This design was run with modified .lib files in place of the original ASAP7 PDK's. Gate delays, capacitances and power were changed (see the excerpt below), so these are not the results of the original ASAP7. The PDK's .lef, .gds and wire RC files are unchanged.

`src/rtl/core_pkg.sv`:
```
// Shared types and constants for the pipeline control blocks.
package core_pkg;

  localparam int unsigned REG_W = 5;
  localparam logic [REG_W-1:0] ZERO_REG = '0;

  typedef enum logic [1:0] {
    IDLE     = 2'd0,
    RUN      = 2'd1,
    MEM_WAIT = 2'd2,
    ERR      = 2'd3
  } state_t;

endpackage

```
`src/rtl/sat_counter.sv`:
```
// Saturating up-counter with synchronous clear; holds at all-ones.
module sat_counter #(
  parameter int unsigned W = 16
) (
  input  logic         clk,
  input  logic         inc,
  input  logic         clr,
  output logic [W-1:0] q
);

  always_ff @(posedge clk) begin
    if (clr) begin
      q <= '0;
    end else if (inc && (q != {W{1'b1}})) begin
      q <= q + W'(1);
    end
  end

endmodule

```
`src/rtl/hazard_sequencer.sv`:
```
// Hazard/stall controller for the 5-stage core: memory-wait freeze, load-use
// bubble, taken-branch IF/ID flush, performance counters and timeout error.
module hazard_sequencer
  import core_pkg::*;
#(
  parameter int unsigned CNT_W       = 16,
  parameter int unsigned MEM_TIMEOUT = 64
) (
  input  logic             clk_i,
  input  logic             rst_i,
  input  logic             start_i,
  input  logic [REG_W-1:0] id_rs1_i,
  input  logic [REG_W-1:0] id_rs2_i,
  input  logic             id_uses_rs2_i,
  input  logic             ex_memread_i,
  input  logic [REG_W-1:0] ex_rd_i,
  input  logic             branch_taken_i,
  input  logic             mem_req_i,
  input  logic             mem_ready_i,
  output logic             pc_write_o,
  output logic             ifid_write_o,
  output logic             ifid_flush_o,
  output logic             ctrl_flush_o,
  output logic             pipe_stall_o,
  output logic [CNT_W-1:0] stall_cnt_o,
  output logic [CNT_W-1:0] flush_cnt_o,
  output logic             err_o
);

  localparam int unsigned WAIT_W = $clog2(MEM_TIMEOUT + 1);

  state_t            state;
  state_t            state_nxt;
  logic [WAIT_W-1:0] wait_cnt;
  logic [8:0]        wait_inc;
  logic              lu;
  logic              mm;
  logic              stall_inc;
  logic              flush_inc;

  assign lu = ex_memread_i && (ex_rd_i != ZERO_REG) &&
              ((ex_rd_i == id_rs1_i) || (id_uses_rs2_i && (ex_rd_i == id_rs2_i)));
  assign mm       = mem_req_i && !mem_ready_i;
  assign wait_inc = 9'(wait_cnt) + 9'd1;

  // Zero-latency control outputs and next state; IDLE/ERR hold the pipe frozen.
  always_comb begin
    state_nxt    = state;
    pc_write_o   = 1'b0;
    ifid_write_o = 1'b0;
    ifid_flush_o = 1'b0;
    ctrl_flush_o = 1'b1;
    pipe_stall_o = 1'b1;
    stall_inc    = 1'b0;
    flush_inc    = 1'b0;
    case (state)
      IDLE: begin
        if (start_i) state_nxt = RUN;
      end
      RUN: begin
        if (mm) begin
          ctrl_flush_o = 1'b0;
          stall_inc    = 1'b1;
          state_nxt    = MEM_WAIT;
        end else if (lu) begin
          // Branch operands are not valid yet, so a taken branch waits too.
          pipe_stall_o = 1'b0;
          stall_inc    = 1'b1;
        end else begin
          pc_write_o   = 1'b1;
          ifid_write_o = 1'b1;
          ctrl_flush_o = 1'b0;
          pipe_stall_o = 1'b0;
          if (branch_taken_i) begin
            ifid_flush_o = 1'b1;
            flush_inc    = 1'b1;
          end
        end
      end
      MEM_WAIT: begin
        ctrl_flush_o = 1'b0;
        stall_inc    = 1'b1;
        if (mem_ready_i) begin
          state_nxt = RUN;
        end else if (wait_inc >= 9'(MEM_TIMEOUT)) begin
          state_nxt = ERR;
        end
      end
      ERR: begin
        state_nxt = ERR;
      end
      default: begin
        state_nxt = IDLE;
      end
    endcase
  end

  always_ff @(posedge clk_i) begin
    if (rst_i) begin
      state    <= IDLE;
      wait_cnt <= '0;
      err_o    <= 1'b0;
    end else begin
      state <= state_nxt;
      if (state == RUN && mm) begin
        wait_cnt <= WAIT_W'(1);
      end else if (state == MEM_WAIT && !mem_ready_i) begin
        wait_cnt <= WAIT_W'(wait_inc);
      end
      if (state_nxt == ERR) err_o <= 1'b1;
    end
  end

  sat_counter #(.W(CNT_W)) u_stall_cnt (
    .clk (clk_i),
    .inc (stall_inc),
    .clr (rst_i),
    .q   (stall_cnt_o)
  );

  sat_counter #(.W(CNT_W)) u_flush_cnt (
    .clk (clk_i),
    .inc (flush_inc),
    .clr (rst_i),
    .q   (flush_cnt_o)
  );

endmodule

```
`config.mk`:
```
export PLATFORM = asap7
export DESIGN_NAME = hazard_sequencer
export DESIGN_NICKNAME = d
export VERILOG_FILES = /design/src/rtl/core_pkg.sv /design/src/rtl/sat_counter.sv /design/src/rtl/hazard_sequencer.sv
export SDC_FILE = /design/constraint.sdc
export NUM_CORES = 1
export LEC_CHECK = 0
export BC_NLDM_LIB_FILES = /design/modified/asap7sc7p5t_AO_RVT_FF_nldm_211120.lib /design/modified/asap7sc7p5t_INVBUF_RVT_FF_nldm_220122.lib /design/modified/asap7sc7p5t_OA_RVT_FF_nldm_211120.lib /design/modified/asap7sc7p5t_SIMPLE_RVT_FF_nldm_211120.lib /design/modified/asap7sc7p5t_SEQ_RVT_FF_nldm_220123.lib
export BUFFER_PORTS_ARGS = -buffer_cell BUFx2_ASAP7_75t_R
export CORE_ASPECT_RATIO = 0.75
export CORE_MARGIN = 1
export CORE_UTILIZATION = 56
export CORNER = BC
export DETAILED_ROUTE_END_ITERATION = 8
export GPL_ROUTABILITY_DRIVEN = 0
export PLACE_DENSITY = 0.85
export RECOVER_POWER = 25
export SYNTH_ARGS = -nofsm -noshare
export SYNTH_HDL_FRONTEND = slang
export SYNTH_SLANG_ARGS = --single-unit
```
`constraint.sdc`:
```
# times in ps, capacitances in fF
create_clock -name clk_i -period 240 [get_ports clk_i]
set_clock_uncertainty 10 [all_clocks]
set_input_delay 36 -clock clk_i [delete_from_list [all_inputs] [get_ports clk_i]]
set_output_delay 36 -clock clk_i [all_outputs]
set_load 2 [all_outputs]
```
`asap7_excerpts/config.mk`:
```
# Some lines of asap7/config.mk
# The design's config.mk overrides what is set with ?=.
export DONT_USE_CELLS          = *x1p*_ASAP7* *xp*_ASAP7*
export DONT_USE_CELLS          += SDF* ICG*
export IO_PLACER_H             ?= M4
export IO_PLACER_V             ?= M5
export MIN_ROUTING_LAYER       ?= M2
export MIN_CLK_ROUTING_LAYER   ?= M4
export MAX_ROUTING_LAYER       ?= M7
```
`asap7_excerpts/tech.lef`:
```
# Some lines of asap7/lef/asap7_tech_1x_201209.lef
LAYER M1
  TYPE ROUTING ;
  DIRECTION VERTICAL ;
  PITCH 0.036 ;
  WIDTH 0.018 ;
END M1
LAYER M2
  TYPE ROUTING ;
  DIRECTION HORIZONTAL ;
  WIDTH 0.018 ;
  PITCH 0.045 0.036 ;
END M2
LAYER M3
  TYPE ROUTING ;
  DIRECTION VERTICAL ;
  PITCH 0.036 ;
  WIDTH 0.018 ;
END M3
LAYER M4
  TYPE ROUTING ;
  DIRECTION HORIZONTAL ;
  PITCH 0.048 ;
  WIDTH 0.024 ;
END M4
LAYER M5
  TYPE ROUTING ;
  DIRECTION VERTICAL ;
  PITCH 0.048 ;
  WIDTH 0.024 ;
END M5
LAYER M6
  TYPE ROUTING ;
  DIRECTION HORIZONTAL ;
  PITCH 0.064 ;
  WIDTH 0.032 ;
END M6
LAYER M7
  TYPE ROUTING ;
  DIRECTION VERTICAL ;
  PITCH 0.064 ;
  WIDTH 0.032 ;
  TYPE ROUTING ;
  DIRECTION VERTICAL ;
END M7
# Some lines of asap7/lef/asap7sc7p5t_28_R_1x_220121a.lef
SITE asap7sc7p5t
  CLASS CORE ;
  SIZE 0.054 BY 0.270 ;
END asap7sc7p5t
```
`asap7_excerpts/setRC.tcl`:
```
# Some lines of asap7/setRC.tcl
# Resistance in kohm and capacitance in fF, per um of wire. Final timing uses extracted values instead.
set_layer_rc -layer M2 -resistance 4.62311E-02 -capacitance 1.84542E-01
set_layer_rc -layer M3 -resistance 3.63251E-02 -capacitance 1.53955E-01
set_layer_rc -layer M4 -resistance 2.03083E-02 -capacitance 1.89434E-01
set_layer_rc -layer M5 -resistance 1.93005E-02 -capacitance 1.71593E-01
set_layer_rc -layer M6 -resistance 1.18619E-02 -capacitance 1.76146E-01
set_layer_rc -layer M7 -resistance 1.25311E-02 -capacitance 1.47030E-01
set_wire_rc -signal -resistance 3.23151E-02 -capacitance 1.73323E-01
set_wire_rc -clock -resistance 5.13971E-02 -capacitance 1.44549E-01
```
`asap7_excerpts/modified/cells.lib`:
```
/* modified .lib (not the original values) */
/* An excerpt, not the whole library; the values are the modified ones that the flow read. Cells:
   for some kinds of gate, the type with the most total area after synthesis of the first run. It
   also covers part of the worst setup path after synthesis of the first run. Some of that path's
   arcs have their delay table, with only the index points near the path's slews and loads. Of an
   arc's conditions, only those that set its delay on the path are kept. The other tables are
   samples, cut to their first index points. Units and nominal conditions, the same in each file,
   are given once. Everything else is left out. */
/* /design/modified/asap7sc7p5t_AO_RVT_FF_nldm_211120.lib (modified) */
library (asap7sc7p5t_AO_RVT_FF_nldm_211120) {
  delay_model : table_lookup;
  capacitive_load_unit (1,ff);
  leakage_power_unit : "1pW";
  time_unit : "1ps";
  voltage_unit : "1V";
  nom_voltage : 0.77;
  lu_table_template (delay_template_7x7_x1) {
    variable_1 : input_net_transition;
    variable_2 : total_output_net_capacitance;
  }
  cell (AO211x2_ASAP7_75t_R) {
    area : 0.23328;
    pin (Y) {
      direction : output;
      function : "(A1 * A2) + (B) + (C)";
      timing () {
        related_pin : "A2";
        timing_sense : positive_unate;
        timing_type : combinational;
        cell_rise (delay_template_7x7_x1) {
          index_1 ("5, 10, 20");
          index_2 ("2.88, 5.76");
          values ( \
            "20.2308, 24.251", \
            "21.0659, 25.0891", \
            "22.7271, 26.7091" \
          );
        }
      }
    }
    pin (A1) {
      direction : input;
      capacitance : 0.979059;
      rise_capacitance : 0.9638;
      fall_capacitance : 0.979059;
    }
    pin (A2) {
      direction : input;
      capacitance : 0.92775;
      rise_capacitance : 0.918939;
      fall_capacitance : 0.92775;
    }
    pin (B) {
      direction : input;
      capacitance : 0.885708;
      rise_capacitance : 0.870699;
      fall_capacitance : 0.885708;
    }
    pin (C) {
      direction : input;
      capacitance : 0.925184;
      rise_capacitance : 0.925184;
      fall_capacitance : 0.923215;
    }
  }
  cell (AO21x1_ASAP7_75t_R) {
    area : 0.08748;
    leakage_power () {
      value : 53.3098;
    }
    pin (Y) {
      direction : output;
      function : "(A1 * A2) + (B)";
    }
    pin (A1) {
      direction : input;
      capacitance : 0.607608;
      rise_capacitance : 0.607608;
      fall_capacitance : 0.599365;
    }
    pin (A2) {
      direction : input;
      capacitance : 0.62149;
      rise_capacitance : 0.62149;
      fall_capacitance : 0.621321;
    }
    pin (B) {
      direction : input;
      capacitance : 0.621774;
      rise_capacitance : 0.614282;
      fall_capacitance : 0.621774;
    }
  }
  cell (AO31x2_ASAP7_75t_R) {
    area : 0.23328;
    pin (Y) {
      direction : output;
      function : "(A1 * A2 * A3) + (B)";
      timing () {
        related_pin : "B";
        timing_sense : positive_unate;
        timing_type : combinational;
        when : "(A1 * A2 * !A3)";
        cell_rise (delay_template_7x7_x1) {
          index_1 ("5, 10");
          index_2 ("1.44, 2.88, 5.76");
          values ( \
            "15.2178, 17.7479, 21.8808", \
            "16.4755, 18.9184, 23.041" \
          );
        }
      }
    }
    pin (A1) {
      direction : input;
      capacitance : 1.21188;
      rise_capacitance : 1.19584;
      fall_capacitance : 1.21188;
    }
    pin (A2) {
      direction : input;
      capacitance : 1.13452;
      rise_capacitance : 1.13452;
      fall_capacitance : 1.13291;
    }
    pin (A3) {
      direction : input;
      capacitance : 1.12465;
      rise_capacitance : 1.12465;
      fall_capacitance : 1.12311;
    }
    pin (B) {
      direction : input;
      capacitance : 0.976052;
      rise_capacitance : 0.976052;
      fall_capacitance : 0.975384;
    }
  }
}
/* /design/modified/asap7sc7p5t_INVBUF_RVT_FF_nldm_220122.lib (modified) */
library (asap7sc7p5t_INVBUF_RVT_FF_nldm_211120) {
  lu_table_template (delay_template_7x7_x1) {
    variable_1 : input_net_transition;
    variable_2 : total_output_net_capacitance;
  }
  power_lut_template (power_template_7x7_x1) {
    variable_1 : input_transition_time;
    variable_2 : total_output_net_capacitance;
  }
  cell (BUFx2_ASAP7_75t_R) {
    area : 0.0729;
    leakage_power () {
      value : 71.3225;
    }
    pin (Y) {
      direction : output;
      function : "A";
      timing () {
        related_pin : "A";
        timing_sense : positive_unate;
        timing_type : combinational;
        cell_fall (delay_template_7x7_x1) {
          index_1 ("5, 10, 20");
          index_2 ("2.88, 5.76, 11.52");
          values ( \
            "13.4207, 16.7021, 22.6722", \
            "14.8308, 18.0869, 24.0552", \
            "17.5263, 20.7847, 26.7168" \
          );
        }
      }
      internal_power () {
        related_pin : "A";
        rise_power (power_template_7x7_x1) {
          index_1 ("5, 10");
          index_2 ("1.44, 2.88");
          values ( \
            "0.290646, 0.30391", \
            "0.281946, 0.293496" \
          );
        }
      }
    }
    pin (A) {
      direction : input;
      capacitance : 0.392389;
      rise_capacitance : 0.392389;
      fall_capacitance : 0.39216;
    }
  }
  cell (INVx1_ASAP7_75t_R) {
    area : 0.04374;
    leakage_power () {
      value : 15.0035;
    }
    pin (Y) {
      direction : output;
      function : "!A";
      timing () {
        related_pin : "A";
        timing_sense : negative_unate;
        timing_type : combinational;
        cell_fall (delay_template_7x7_x1) {
          index_1 ("5, 10, 20");
          index_2 ("2.88, 5.76");
          values ( \
            "6.90784, 11.6434", \
            "8.07249, 12.762", \
            "10.1948, 15.0869" \
          );
        }
      }
      internal_power () {
        related_pin : "A";
        rise_power (power_template_7x7_x1) {
          index_1 ("5, 10");
          index_2 ("0.72, 1.44, 2.88");
          values ( \
            "0.238854, 0.245998, 0.251859", \
            "0.229976, 0.234275, 0.238626" \
          );
        }
      }
    }
    pin (A) {
      direction : input;
      capacitance : 0.464927;
      rise_capacitance : 0.464901;
      fall_capacitance : 0.464927;
    }
  }
}
/* /design/modified/asap7sc7p5t_OA_RVT_FF_nldm_211120.lib (modified) */
library (asap7sc7p5t_OA_RVT_FF_nldm_211120) {
  lu_table_template (delay_template_7x7_x1) {
    variable_1 : input_net_transition;
    variable_2 : total_output_net_capacitance;
  }
  cell (OAI21x1_ASAP7_75t_R) {
    area : 0.11664;
    leakage_power () {
      value : 60.4392;
    }
    pin (Y) {
      direction : output;
      function : "(!A1 * !A2) + (!B)";
      timing () {
        related_pin : "A1";
        timing_sense : negative_unate;
        timing_type : combinational;
        cell_rise (delay_template_7x7_x1) {
          index_1 ("5, 10, 20");
          index_2 ("0.72, 1.44, 2.88");
          values ( \
            "5.18439, 6.48723, 9.00796", \
            "6.20807, 7.49047, 10.0189", \
            "7.91649, 9.50266, 12.2111" \
          );
        }
      }
    }
    pin (A1) {
      direction : input;
      capacitance : 0.991368;
      rise_capacitance : 0.991368;
      fall_capacitance : 0.979936;
    }
    pin (A2) {
      direction : input;
      capacitance : 0.863136;
      rise_capacitance : 0.862088;
      fall_capacitance : 0.863136;
    }
    pin (B) {
      direction : input;
      capacitance : 1.10311;
      rise_capacitance : 1.10262;
      fall_capacitance : 1.10311;
    }
  }
}
/* /design/modified/asap7sc7p5t_SIMPLE_RVT_FF_nldm_211120.lib (modified) */
library (asap7sc7p5t_SIMPLE_RVT_FF_nldm_250407) {
  lu_table_template (delay_template_7x7) {
    variable_1 : input_net_transition;
    variable_2 : total_output_net_capacitance;
  }
  cell (AND3x1_ASAP7_75t_R) {
    area : 0.08748;
    cell_leakage_power : 27.7274;
    leakage_power () {
      value : 27.7274;
    }
    pin (Y) {
      direction : output;
      function : "(A * B * C)";
    }
    pin (A) {
      direction : input;
      capacitance : 0.58799;
      rise_capacitance : 0.58718;
      fall_capacitance : 0.58799;
    }
    pin (B) {
      direction : input;
      capacitance : 0.551202;
      rise_capacitance : 0.551202;
      fall_capacitance : 0.541148;
    }
    pin (C) {
      direction : input;
      capacitance : 0.580875;
      rise_capacitance : 0.580875;
      fall_capacitance : 0.57013;
    }
  }
  cell (AND5x1_ASAP7_75t_R) {
    area : 0.11664;
    pin (Y) {
      direction : output;
      function : "(A * B * C * D * E)";
      timing () {
        related_pin : "D";
        timing_sense : positive_unate;
        timing_type : combinational;
        cell_rise (delay_template_7x7) {
          index_1 ("5, 10, 20");
          index_2 ("5.76, 11.52");
          values ( \
            "25.3219, 34.7132", \
            "25.7728, 35.1733", \
            "26.554, 35.9425" \
          );
        }
      }
    }
    pin (A) {
      direction : input;
      capacitance : 0.509203;
      rise_capacitance : 0.507523;
      fall_capacitance : 0.509203;
    }
    pin (B) {
      direction : input;
      capacitance : 0.468935;
      rise_capacitance : 0.468935;
      fall_capacitance : 0.459817;
    }
    pin (C) {
      direction : input;
      capacitance : 0.467663;
      rise_capacitance : 0.467663;
      fall_capacitance : 0.457733;
    }
    pin (D) {
      direction : input;
      capacitance : 0.467374;
      rise_capacitance : 0.467374;
      fall_capacitance : 0.456899;
    }
    pin (E) {
      direction : input;
      capacitance : 0.504365;
      rise_capacitance : 0.504365;
      fall_capacitance : 0.493107;
    }
  }
  cell (NAND2x1_ASAP7_75t_R) {
    area : 0.08748;
    cell_leakage_power : 40.1625;
    leakage_power () {
      value : 40.1625;
    }
    pin (Y) {
      direction : output;
      function : "(!A) + (!B)";
      timing () {
        related_pin : "A";
        timing_sense : negative_unate;
        timing_type : combinational;
        cell_rise (delay_template_7x7) {
          index_1 ("5, 10");
          index_2 ("0.72, 1.44, 2.88");
          values ( \
            "5.35091, 6.73247, 9.41802", \
            "6.48185, 7.87166, 10.5755" \
          );
        }
      }
    }
    pin (A) {
      direction : input;
      capacitance : 0.938713;
      rise_capacitance : 0.938713;
      fall_capacitance : 0.90942;
    }
    pin (B) {
      direction : input;
      capacitance : 0.940078;
      rise_capacitance : 0.938678;
      fall_capacitance : 0.940078;
    }
  }
  cell (NOR2x1_ASAP7_75t_R) {
    area : 0.08748;
    cell_leakage_power : 29.3587;
    leakage_power () {
      value : 29.3587;
    }
    pin (Y) {
      direction : output;
      function : "(!A * !B)";
      timing () {
        related_pin : "A";
        timing_sense : negative_unate;
        timing_type : combinational;
        cell_rise (delay_template_7x7) {
          index_1 ("5, 10");
          index_2 ("0.72, 1.44, 2.88");
          values ( \
            "3.91273, 5.00209, 7.13275", \
            "4.61554, 5.73967, 7.88099" \
          );
        }
      }
    }
    pin (A) {
      direction : input;
      capacitance : 0.860658;
      rise_capacitance : 0.831673;
      fall_capacitance : 0.860658;
    }
    pin (B) {
      direction : input;
      capacitance : 0.87231;
      rise_capacitance : 0.87231;
      fall_capacitance : 0.870762;
    }
  }
  cell (OR3x1_ASAP7_75t_R) {
    area : 0.08748;
    cell_leakage_power : 58.9734;
    leakage_power () {
      value : 58.9734;
    }
    pin (Y) {
      direction : output;
      function : "(A) + (B) + (C)";
      timing () {
        related_pin : "A";
        timing_sense : positive_unate;
        timing_type : combinational;
        cell_rise (delay_template_7x7) {
          index_1 ("5, 10");
          index_2 ("0.72, 1.44");
          values ( \
            "8.38785, 10.1355", \
            "9.56945, 11.3193" \
          );
        }
      }
    }
    pin (A) {
      direction : input;
      capacitance : 0.555641;
      rise_capacitance : 0.555641;
      fall_capacitance : 0.554597;
    }
    pin (B) {
      direction : input;
      capacitance : 0.521209;
      rise_capacitance : 0.511241;
      fall_capacitance : 0.521209;
    }
    pin (C) {
      direction : input;
      capacitance : 0.549328;
      rise_capacitance : 0.538189;
      fall_capacitance : 0.549328;
    }
  }
  cell (XNOR2x2_ASAP7_75t_R) {
    area : 0.16038;
    pin (Y) {
      direction : output;
      function : "(A * B) + (!A * !B)";
      timing () {
        related_pin : "A";
        timing_sense : non_unate;
        timing_type : combinational;
        cell_rise (delay_template_7x7) {
          index_1 ("10, 20");
          index_2 ("1.44, 2.88");
          values ( \
            "16.6369, 18.3643", \
            "18.1738, 19.8989" \
          );
        }
      }
    }
    pin (A) {
      direction : input;
      capacitance : 0.800858;
      rise_capacitance : 0.796114;
      fall_capacitance : 0.800858;
    }
    pin (B) {
      direction : input;
      capacitance : 0.750612;
      rise_capacitance : 0.750612;
      fall_capacitance : 0.679481;
    }
  }
  cell (XOR2x2_ASAP7_75t_R) {
    area : 0.16038;
    cell_leakage_power : 86.746;
    leakage_power () {
      value : 86.746;
    }
    pin (Y) {
      direction : output;
      function : "(A * !B) + (!A * B)";
    }
    pin (A) {
      direction : input;
      capacitance : 0.736911;
      rise_capacitance : 0.679852;
      fall_capacitance : 0.736911;
    }
    pin (B) {
      direction : input;
      capacitance : 0.800488;
      rise_capacitance : 0.800488;
      fall_capacitance : 0.795648;
    }
  }
}
/* /design/modified/asap7sc7p5t_SEQ_RVT_FF_nldm_220123.lib (modified) */
library (asap7sc7p5t_SEQ_RVT_FF_nldm_220123) {
  lu_table_template (delay_template_7x7) {
    variable_1 : input_net_transition;
    variable_2 : total_output_net_capacitance;
  }
  power_lut_template (passive_power_template_7x1) {
    variable_1 : input_transition_time;
  }
  cell (DFFHQNx1_ASAP7_75t_R) {
    area : 0.2916;
    leakage_power () {
      value : 85.8979;
    }
    pin (QN) {
      direction : output;
      function : "IQN";
      timing () {
        related_pin : "CLK";
        timing_sense : non_unate;
        timing_type : rising_edge;
        cell_rise (delay_template_7x7) {
          index_1 ("5, 10, 20");
          index_2 ("0.72, 1.44, 2.88");
          values ( \
            "20.928, 22.9934, 26.3704", \
            "21.9032, 23.944, 27.3248", \
            "23.4929, 25.5595, 28.9358" \
          );
        }
      }
    }
    pin (CLK) {
      direction : input;
      capacitance : 0.370627;
      rise_capacitance : 0.367389;
      fall_capacitance : 0.370627;
      internal_power () {
        when : "(!D * !QN)";
        fall_power (passive_power_template_7x1) {
          index_1 ("5, 10");
          values ( \
            "1.11681, 1.10779" \
          );
        }
      }
    }
    pin (D) {
      direction : input;
      capacitance : 0.441158;
      rise_capacitance : 0.441158;
      fall_capacitance : 0.439672;
    }
    ff (IQN,IQNN) {
      clocked_on : "CLK";
      next_state : "!D";
    }
  }
}
```
Results with the modified .lib:
======== Yosys cells after proc, flatten, opt, wreduce, memory -nomap -nowiden ========
Cells that the tools add are included.
word-level totals
  flip-flop bits (word level) ............. 42
  input port bits ......................... 23
  word-level logic and storage cells ...... 53
  output and inout port bits .............. 38
cells by class
  multiplexer cells ....................... 21
  eq/ne operators ......................... 8
  add/subtract/negate cells ............... 3
  reduce and logical (&&, ||, !) cells .... 14
  magnitude comparators ................... 1
operators with widths
  operator                 number
  $add A16 B1 Y16 const B  2
  $ne A16 B16 Y1 const B   2
  $mux W1                  14
  $eq A5 B5 Y1             2
  $add A7 B1 Y8 const B    1
  $ge A8 B7 Y1 const B     1
  $logic_and A1 B1 Y1      8
  $mux W2                  4
  $pmux W2 S4              1
  $eq A2 B2 Y1 const B     3
  $reduce_bool A5 Y1       1
  $pmux W1 S2              2
  $eq A2 B1 Y1 const B     1
  $logic_not A2 Y1         1
  $reduce_bool A2 Y1       1
  $reduce_or A2 Y1         1
  $logic_not A1 Y1         1
  $logic_or A1 B1 Y1       1

======== Logic depth before layout (Yosys ltp) ========
Gate-level depths: netlist of the first run.
  word-level depth ........................ 8
  mapped depth ............................ 9

======== Cells and area by module ========
Synthesis of the first run repeated with hierarchy kept, for this count alone.
unflattened totals
  cells, all modules ...................... 273
  area, all modules ....................... 35.386 um^2
modules (own cells, without submodules)
  module            sequential area each (um^2)  area each (um^2)  times used  cells each
  sat_counter       4.666                        12.480            2           95
  hazard_sequencer  2.916                        10.425            1           83

======== Worst setup path before layout of the first run ========
OpenSTA, ideal clock, no wires.
  kind .................................... in2out
  from .................................... in ex_rd_i[1]
  to ...................................... out ifid_flush_o
  slack ................................... 39.5 ps
  arrival time ............................ 154.5 ps
  stages .................................. 7
  required time ........................... 194.0 ps
  cells stage by stage .................... BUFx2 > XNOR2x2 > AND5x1 > AO31x2 > AO211x2 > INVx1 > BUFx2
between the ends
  longest elaborated chain between the ends .. 7
  elaborated cells between the ends (all ways) .. 10
ends and longest elaborated chain
  element                RTL line                RTL
  start, declared        hazard_sequencer.sv:16  input logic [REG_W-1:0] ex_rd_i,
  $eq A5 B5 Y1           hazard_sequencer.sv:42  ((ex_rd_i == id_rs1_i) || (id_uses_rs2_i && (ex_rd_i == id_rs2_i)));
  $logic_and A1 B1 Y1    hazard_sequencer.sv:42
  $logic_or A1 B1 Y1     hazard_sequencer.sv:42
  $logic_and A1 B1 Y1 *  hazard_sequencer.sv:41  assign lu = ex_memread_i && (ex_rd_i != ZERO_REG) &&
  $mux W1 *              hazard_sequencer.sv:65  end else if (lu) begin
  $mux W1 *              hazard_sequencer.sv:61  if (mm) begin
  $mux W1 *              hazard_sequencer.sv:56  case (state)
  end, declared          hazard_sequencer.sv:22  output logic ifid_flush_o,
Mark *: on every way between the ends. The rest lies on a longest branch, timed or not.

======== Worst setup path in the final report of the first run ========
  from .................................... reg u_flush_cnt.q[2]
  to ...................................... reg u_flush_cnt.q[12]
between the ends
  longest elaborated chain between the ends .. 2
  elaborated cells between the ends (all ways) .. 3
ends and longest elaborated chain
  element                                                  RTL line           RTL
  start, declared                                          sat_counter.sv:8   output logic [W-1:0] q
  start signal, assigned                                   sat_counter.sv:15  q <= q + W'(1);
  branches (longest 2 deep; another with $add A16 B1 Y16)  -
Parallel ways; which one is timed is not known.
A chain may end at the register's enable or synchronous reset.

======== The excerpt's cells in the synthesized netlist of the first run ========
instances and area
  cell type                      number  total area (um^2)
  DFFHQNx1                       42      12.247
  INVx1                          56      2.449
  BUFx2                          29      2.114
  NOR2x1                         23      2.012
  OR3x1                          22      1.925
  AO21x1                         20      1.750
  XOR2x2                         10      1.604
  AND3x1                         18      1.575
  AND5x1                         12      1.400
  AO31x2                         5       1.166
  XNOR2x2                        7       1.123
  OAI21x1                        9       1.050
  AO211x2                        2       0.467
  NAND2x1                        5       0.437
  types not in the excerpt (18)  76      8.529
  total                          336     39.847

======== Cell delays on the worst setup path before layout of the first run ========
OpenSTA, ideal clock, no wires.
start of the path
  kind .................................... in2out
  arrival at the input port ............... 36.0 ps
arcs
  cell type  arc      edge in and out  input transition (ps)  fanout  output load (fF)  cell delay (ps)  output arrival (ps)
  BUFx2      A to Y   fall to fall     0.0                    6       3.89              13.2             49.2
  XNOR2x2    A to Y   fall to rise     11.0                   1       0.47              15.6             64.8
  AND5x1     D to Y   rise to rise     4.7                    1       0.98              17.5             82.3
  AO31x2     B to Y   rise to rise     8.1                    4       2.88              18.5             100.8
  AO211x2    A2 to Y  rise to rise     12.2                   7       3.64              22.5             123.3
  INVx1      A to Y   rise to fall     14.0                   7       3.14              9.4              132.6
  BUFx2      A to Y   fall to fall     12.8                   10      8.74              21.9             154.5
end of the path
  arrival time ............................ 154.5 ps
  required time ........................... 194.0 ps
  slack ................................... 39.5 ps

Results with the modified .lib:
==> results of run 1 <==
## flip-flops by register name, indices dropped and copies added (netlist names)
register,cells
state,2
err_o,1
wait_cnt,7
u_stall_cnt.q,16
u_flush_cnt.q,16
## worst max-delay path, delay by kind of cell, from the launching register on
kind / cells / cell delay (ps)
AO/OA/AOI/OAI: 1 / 15
AND/OR/NAND/NOR: 5 / 156
flip-flops: 1 / 30
## power breakdown
part	switching, µW	internal, µW	total, µW
combinational	37.6	55.9	93.5
sequential	4.64	408	412
clock	71.3	118	189
total	114	581	695
## worst max-delay path by stage
stage	startpoint	to	slack (ps)	cells past startpoint
after floorplan	ex_rd_i[1]	ifid_flush_o	39	7
after global placement	u_flush_cnt.q[2]$_SDFFE_PP0P_	u_flush_cnt.q[6]$_SDFFE_PP0P_	32	6
after detailed placement	u_flush_cnt.q[2]$_SDFFE_PP0P_	u_flush_cnt.q[12]$_SDFFE_PP0P_	30	6
after CTS	u_flush_cnt.q[2]$_SDFFE_PP0P_	u_flush_cnt.q[12]$_SDFFE_PP0P_	28	6
after global routing	u_flush_cnt.q[0]$_SDFFE_PP0P_	u_flush_cnt.q[12]$_SDFFE_PP0P_	23	6
final	u_flush_cnt.q[2]$_SDFFE_PP0P_	u_flush_cnt.q[12]$_SDFFE_PP0P_	26	6
## cell families after synthesis
kind of cell	Yosys count	share of synthesized area [%]
compound gates	62	19.8
xor+xnor	17	6.84
buf+inv	88	12.4
flops	42	30.7
simple gates	127	30.2
## area by class of cell
| class | instances | area (µm²) | area share [%] |
|---|---|---|---|
| clock inverters | 1 | 0.0729 | 0.164 |
| multi-input cells | 206 | 22.7 | 51.0 |
| well taps | 52 | 1.52 | 3.41 |
| repair buffers | 63 | 4.64 | 10.4 |
| clock buffers | 7 | 0.875 | 1.97 |
| inverters | 56 | 2.45 | 5.51 |
| flip-flops and latches | 42 | 12.2 | 27.6 |
## per-layer routing
| metal | vias up | wire (µm) |
|---|---|---|
| M1 | 1221 | - |
| M2 | 1502 | 277 |
| M3 | 158 | 336 |
| M4 | 41 | 69 |
| M5 | 0 | 28 |
| M6 | 0 | 0 |
| M7 | - | 0 |
## layout by cell type, fill, tap and decap left out, types with 2 or more instances in the layout
cell type  netlist  layout
AO21x2           4       4
AOI211x1         4       4
NAND2x1          5       5
INVx1           56      56
OR5x1            8       8
AND4x1           3       3
OR2x2           11      11
AND3x1          18      18
OA211x2          5       5
AO211x2          2       2
AOI21x1          5       5
AND2x2           8       8
OR3x1           22      22
DFFHQNx1        42      42
XNOR2x2          7       7
AND5x1          12      12
OR4x1           16      16
OAI21x1          9       9
XOR2x2          10      10
AO21x1          20      20
AO31x2           5       5
NOR2x1          23      23
BUFx3            1       3
OA21x2           3       3
BUFx2           29      66
## stage by stage
| step | utilization [%] | hold slack [ps] | cells |
|---|---|---|---|
| CTS | 65.5 | 15.1 | 427 |
| global placement | 64.1 | 14.5 | 419 |
| global route | 65.5 | 16.2 | 427 |
| floorplan | - | 13.4 | 336 |
| detailed placement | 64.1 | 14.9 | 419 |
| finish | 65.5 | 15.1 | 427 |
==> flow_summary.yaml, run 1 <==
critical_path:
  crit_type: "reg -> reg"
  r2r-end: "u_flush_cnt.q[12]$_SDFFE_PP0P_"
  r2r_cells: 6
  endpoint_kind: "register"
  cp-start-kind: "register"
  rrSetupSlack_ps: 26
  critPathMaxFanout: 13
  crit_slowest_cell: "OR5x1"
  crit_path_frequent_cell: "OR4x1"
  path_cells: "OR4x1 -> OR5x1 -> OR4x1 -> OR3x1 -> AND5x1 -> AO21x2"
  arrival_ps: 233
  required_ps: 259
  r2r-start: "u_flush_cnt.q[2]$_SDFFE_PP0P_"
  max_stage_delay_ps: 40
sta:
  fin_crit_sh_pct: 89.3
  fin_tns_setup_ps: 0
  fmaxAchievable_mhz: 4670
  slew_headroom_pct: 72.5
  fin_crit_ps: 214
  worst_slack_ps: 25.8
  setup_viol: 0
  rsz0062_at_grt: "false"
  hold_viol: 0
  tightestPinTransition_ps: 88.1
  slew_viol_final: 0
placement:
  place_area_um2: 43.5
  dpl.hpwl_um: 554
  port_buffers: 60
  dpl_worst_slack_ps: 29.6
floorplanning:
  ioPinCount: 61
  die_y_um: 9.31
  start_util_pct: 58.7
  dieArea_um2: 109
  rows: 26
  die_w_um: 11.7
  core_um2: 67.9
pwr:
  power_uw: 695
  power_leakage_uw: 0.0175
  ir_drop_mv: 7.29
  power.density_cell_area_nw_per_um2: 15600
clock_network:
  clock_latency_ps: 31
  cts_hold_buf: 0
  cts_tree: "built"
  clock-sinks: 42
  cts_max_path_buffers: 2
  clock-root-buffer: "BUFx2"
  postCtsSetupRepairBufs: 0
  clk_pin_slew_ps: 22
  cts-resized-gates: 0
  cts_buffers: 5
  htree_levels: 2
min_path:
  hold_end: "u_stall_cnt.q[15]$_SDFFE_PP0P_"
  hp-class: "reg -> reg"
  hp-start: "u_stall_cnt.q[15]$_SDFFE_PP0P_"
  hold_path_depth: 1
synthesis:
  synth_common_cells: "INVx1, DFFHQNx1, BUFx2"
  yosysUniqueCellTypes: 32
  synthArstFlopShare_pct: 0
  synth_cells: 336
  syn_area_um2: 39.8
  synth-seq-cells: 42
  yosysTopAreaCell: "DFFHQNx1"
  synth_flop_cell: "DFFHQNx1"
  ys_warn_count: 1
  seq_area_frac_synth_pct: 30.7
  synth.most_common_cell: "INVx1"
  syn_avg_cell_area_um2: 0.119
  synth.area.top_cells: "DFFHQNx1, INVx1, BUFx2, NOR2x1, OR3x1"
  syn_nets: 359
  synth.top_cell.area_share_pct: 30.7
global_routing:
  grt_pass1_vias: 2810
  grt_max_degree: 29
  grtUsagem3_pct: 15.7
  m2_usage_pct: 18.7
  grt-ovfl-total: 0
  grt_pass1_wl_um: 1200
  globalRoutem4Util_pct: 3.06
  grt_usage_pct: 8.18
  grt_busiest_layer: "M2"
final_layout:
  fill_cells: 352
  syn_to_final_growth_pct: 11.6
  drive_above_1_share_pct: 34.1
  nNetsFinal: 397
  n_antenna_cell: 0
  final_area_um2: 44.5
drt:
  drc_errors: 0
  wl_per_cell_um: 1.67
  drt_pass1_iterations: 3
  num_vias: 2922
  via_per_inst: 6.84
  drt_iter0_drc: 118
  wl_um: 712
  drtAntennaViolNets: 0
status:
  status: "finished clean"
flow_run:
  max_cap_viol_count: 0
(Power assumes the default switching activity.)
==> inputs of run 2 (changes only) <==
--- a/config.mk
+++ b/config.mk
@@ -8,12 +8,11 @@
 export BC_NLDM_LIB_FILES = /design/modified/asap7sc7p5t_AO_RVT_FF_nldm_211120.lib /design/modified/asap7sc7p5t_INVBUF_RVT_FF_nldm_220122.lib /design/modified/asap7sc7p5t_OA_RVT_FF_nldm_211120.lib /design/modified/asap7sc7p5t_SIMPLE_RVT_FF_nldm_211120.lib /design/modified/asap7sc7p5t_SEQ_RVT_FF_nldm_220123.lib
 export BUFFER_PORTS_ARGS = -buffer_cell BUFx2_ASAP7_75t_R
 export CORE_ASPECT_RATIO = 0.75
-export CORE_MARGIN = 1
 export CORE_UTILIZATION = 56
 export CORNER = BC
 export DETAILED_ROUTE_END_ITERATION = 8
 export GPL_ROUTABILITY_DRIVEN = 0
-export PLACE_DENSITY = 0.85
+export PLACE_DENSITY = 0.82
 export RECOVER_POWER = 25
 export SYNTH_ARGS = -nofsm -noshare
 export SYNTH_HDL_FRONTEND = slang
Results with the modified .lib:
==> flow_summary.yaml, run 2 (synthesized netlist as in run 1, its figures left out) <==
pwr:
  power.density_cell_area_nw_per_um2: 16300
  power_leakage_uw: 0.0177
  ir_drop_mv: 5.00
  power_uw: 731
critical_path:
  endpoint_kind: "register"
  r2r_cells: 6
  crit_slowest_cell: "OR5x1"
  cp-start-kind: "register"
  max_stage_delay_ps: 40
  crit_cells: 6
  crit_type: "reg -> reg"
  arrival_ps: 238
  crit_path_frequent_cell: "OR4x1"
  cp_top_family: "simple AND/OR/NAND/NOR gates"
  cp_num_buf_inv: 0
  path_cells: "OR4x1 -> OR5x1 -> OR4x1 -> OR3x1 -> AND5x1 -> AO21x2"
  required_ps: 261
  critPathMaxFanout: 13
global_routing:
  grt-ovfl-total: 0
  grt_pass1_wl_um: 1190
  grt_usage_pct: 8.00
  grt_max_degree: 23
  grt_pass1_vias: 2865
clock_network:
  clock-root-buffer: "BUFx2"
  cts-resized-gates: 0
  cts_tree: "built"
  clock_latency_ps: 31
  clock-sinks: 42
  postCtsSetupRepairBufs: 0
  cts_max_path_buffers: 2
  clk_pin_slew_ps: 22
  cts_hold_buf: 0
  cts_buffers: 5
  htree_levels: 2
final_layout:
  n_antenna_cell: 0
  nNetsFinal: 398
  utilization_pct: 65.9
  layout_commonest_cell: "BUFx2"
  syn_to_final_growth_pct: 12.3
  final_area_um2: 44.7
  layout_common_cells: "BUFx2, INVx1, DFFHQNx1"
  drive_above_1_share_pct: 34.3
  reg.largest.list: "u_flush_cnt.q (16), u_stall_cnt.q (16), wait_cnt (7)"
floorplanning:
  ioPinCount: 61
  die_y_um: 9.31
  core_um2: 67.9
  rows: 26
  start_util_pct: 58.7
  dieArea_um2: 109
  die_w_um: 11.7
sta:
  slew_viol_final: 0
  fmaxAchievable_mhz: 4610
  fin_crit_ps: 217
  fin_crit_sh_pct: 90.4
  setup_viol: 0
  rsz0062_at_grt: "false"
  fin_tns_setup_ps: 0
  holdWs_ps: 15.4
  slew_headroom_pct: 80.2
  tightestPinTransition_ps: 63.3
  hold_viol: 0
placement:
  dpl.hpwl_um: 557
  port_buffers: 60
  place_area_um2: 43.6
drt:
  drtAntennaViolNets: 0
  via_per_inst: 7.07
  drc_errors: 0
  wl_per_cell_um: 1.71
  wl_um: 731
  drt_pass1_iterations: 3
  num_vias: 3025
  drt_iter0_drc: 77
flow_run:
  max_cap_viol_count: 0
status:
  status: "finished clean"
min_path:
  hp-class: "reg -> reg"
  hold_path_depth: 1
## run 2: report_power, final
group | total, µW | internal, µW | switching (µW)
sequential | 412 | 407 | 4.64
combinational | 94.4 | 56.4 | 37.9
clock | 225 | 149 | 75.8
## run 2: worst reg2reg max path, stage delays in order, from the launching register on
cell      delay (ps)
DFFHQNx1          30
OR4x1             29
OR5x1             41
OR4x1             32
OR3x1             40
AND5x1            20
AO21x2            14
## run 2: layout make-up
class                      count  area, µm²
fill                         352       23.1
tap                           52       1.52
timing repair buffer          64       4.72
inverter                      56       2.45
multi-input combinational    206       22.7
clock inverter                 1      0.102
sequential                    42       12.2
clock buffer                   7       1.04
## run 2: path summary, 6_finish.rpt
kind | from | endpoint | slack (ps)
hold / removal | u_stall_cnt.q[15]$_SDFFE_PP0P_ | u_stall_cnt.q[15]$_SDFFE_PP0P_ | 15
hold reg to reg | u_stall_cnt.q[15]$_SDFFE_PP0P_ | u_stall_cnt.q[15]$_SDFFE_PP0P_ | 15
setup / recovery | u_flush_cnt.q[2]$_SDFFE_PP0P_ | u_flush_cnt.q[12]$_SDFFE_PP0P_ | 23
setup reg to reg | u_flush_cnt.q[2]$_SDFFE_PP0P_ | u_flush_cnt.q[12]$_SDFFE_PP0P_ | 23
## run 2: per-layer routing
layer	track usage [%]	part of all wire (%)	vias up	wire, µm
M2	18.2	38	1549	278
M6	0	0	0	0
M4	2.80	11	41	79
M3	15.6	47	212	342
M5	2.37	4.2	0	31
M1	-	-	1223	-
M7	0	0	-	0
## run 2: metrics by stage
step / setup slack, ps / instances
after floorplan: 39.5 / 336
after global placement: 31.1 / 420
after detailed placement: 27.0 / 420
after CTS: 25.8 / 428
after global routing: 22.1 / 428
final: 23.1 / 428
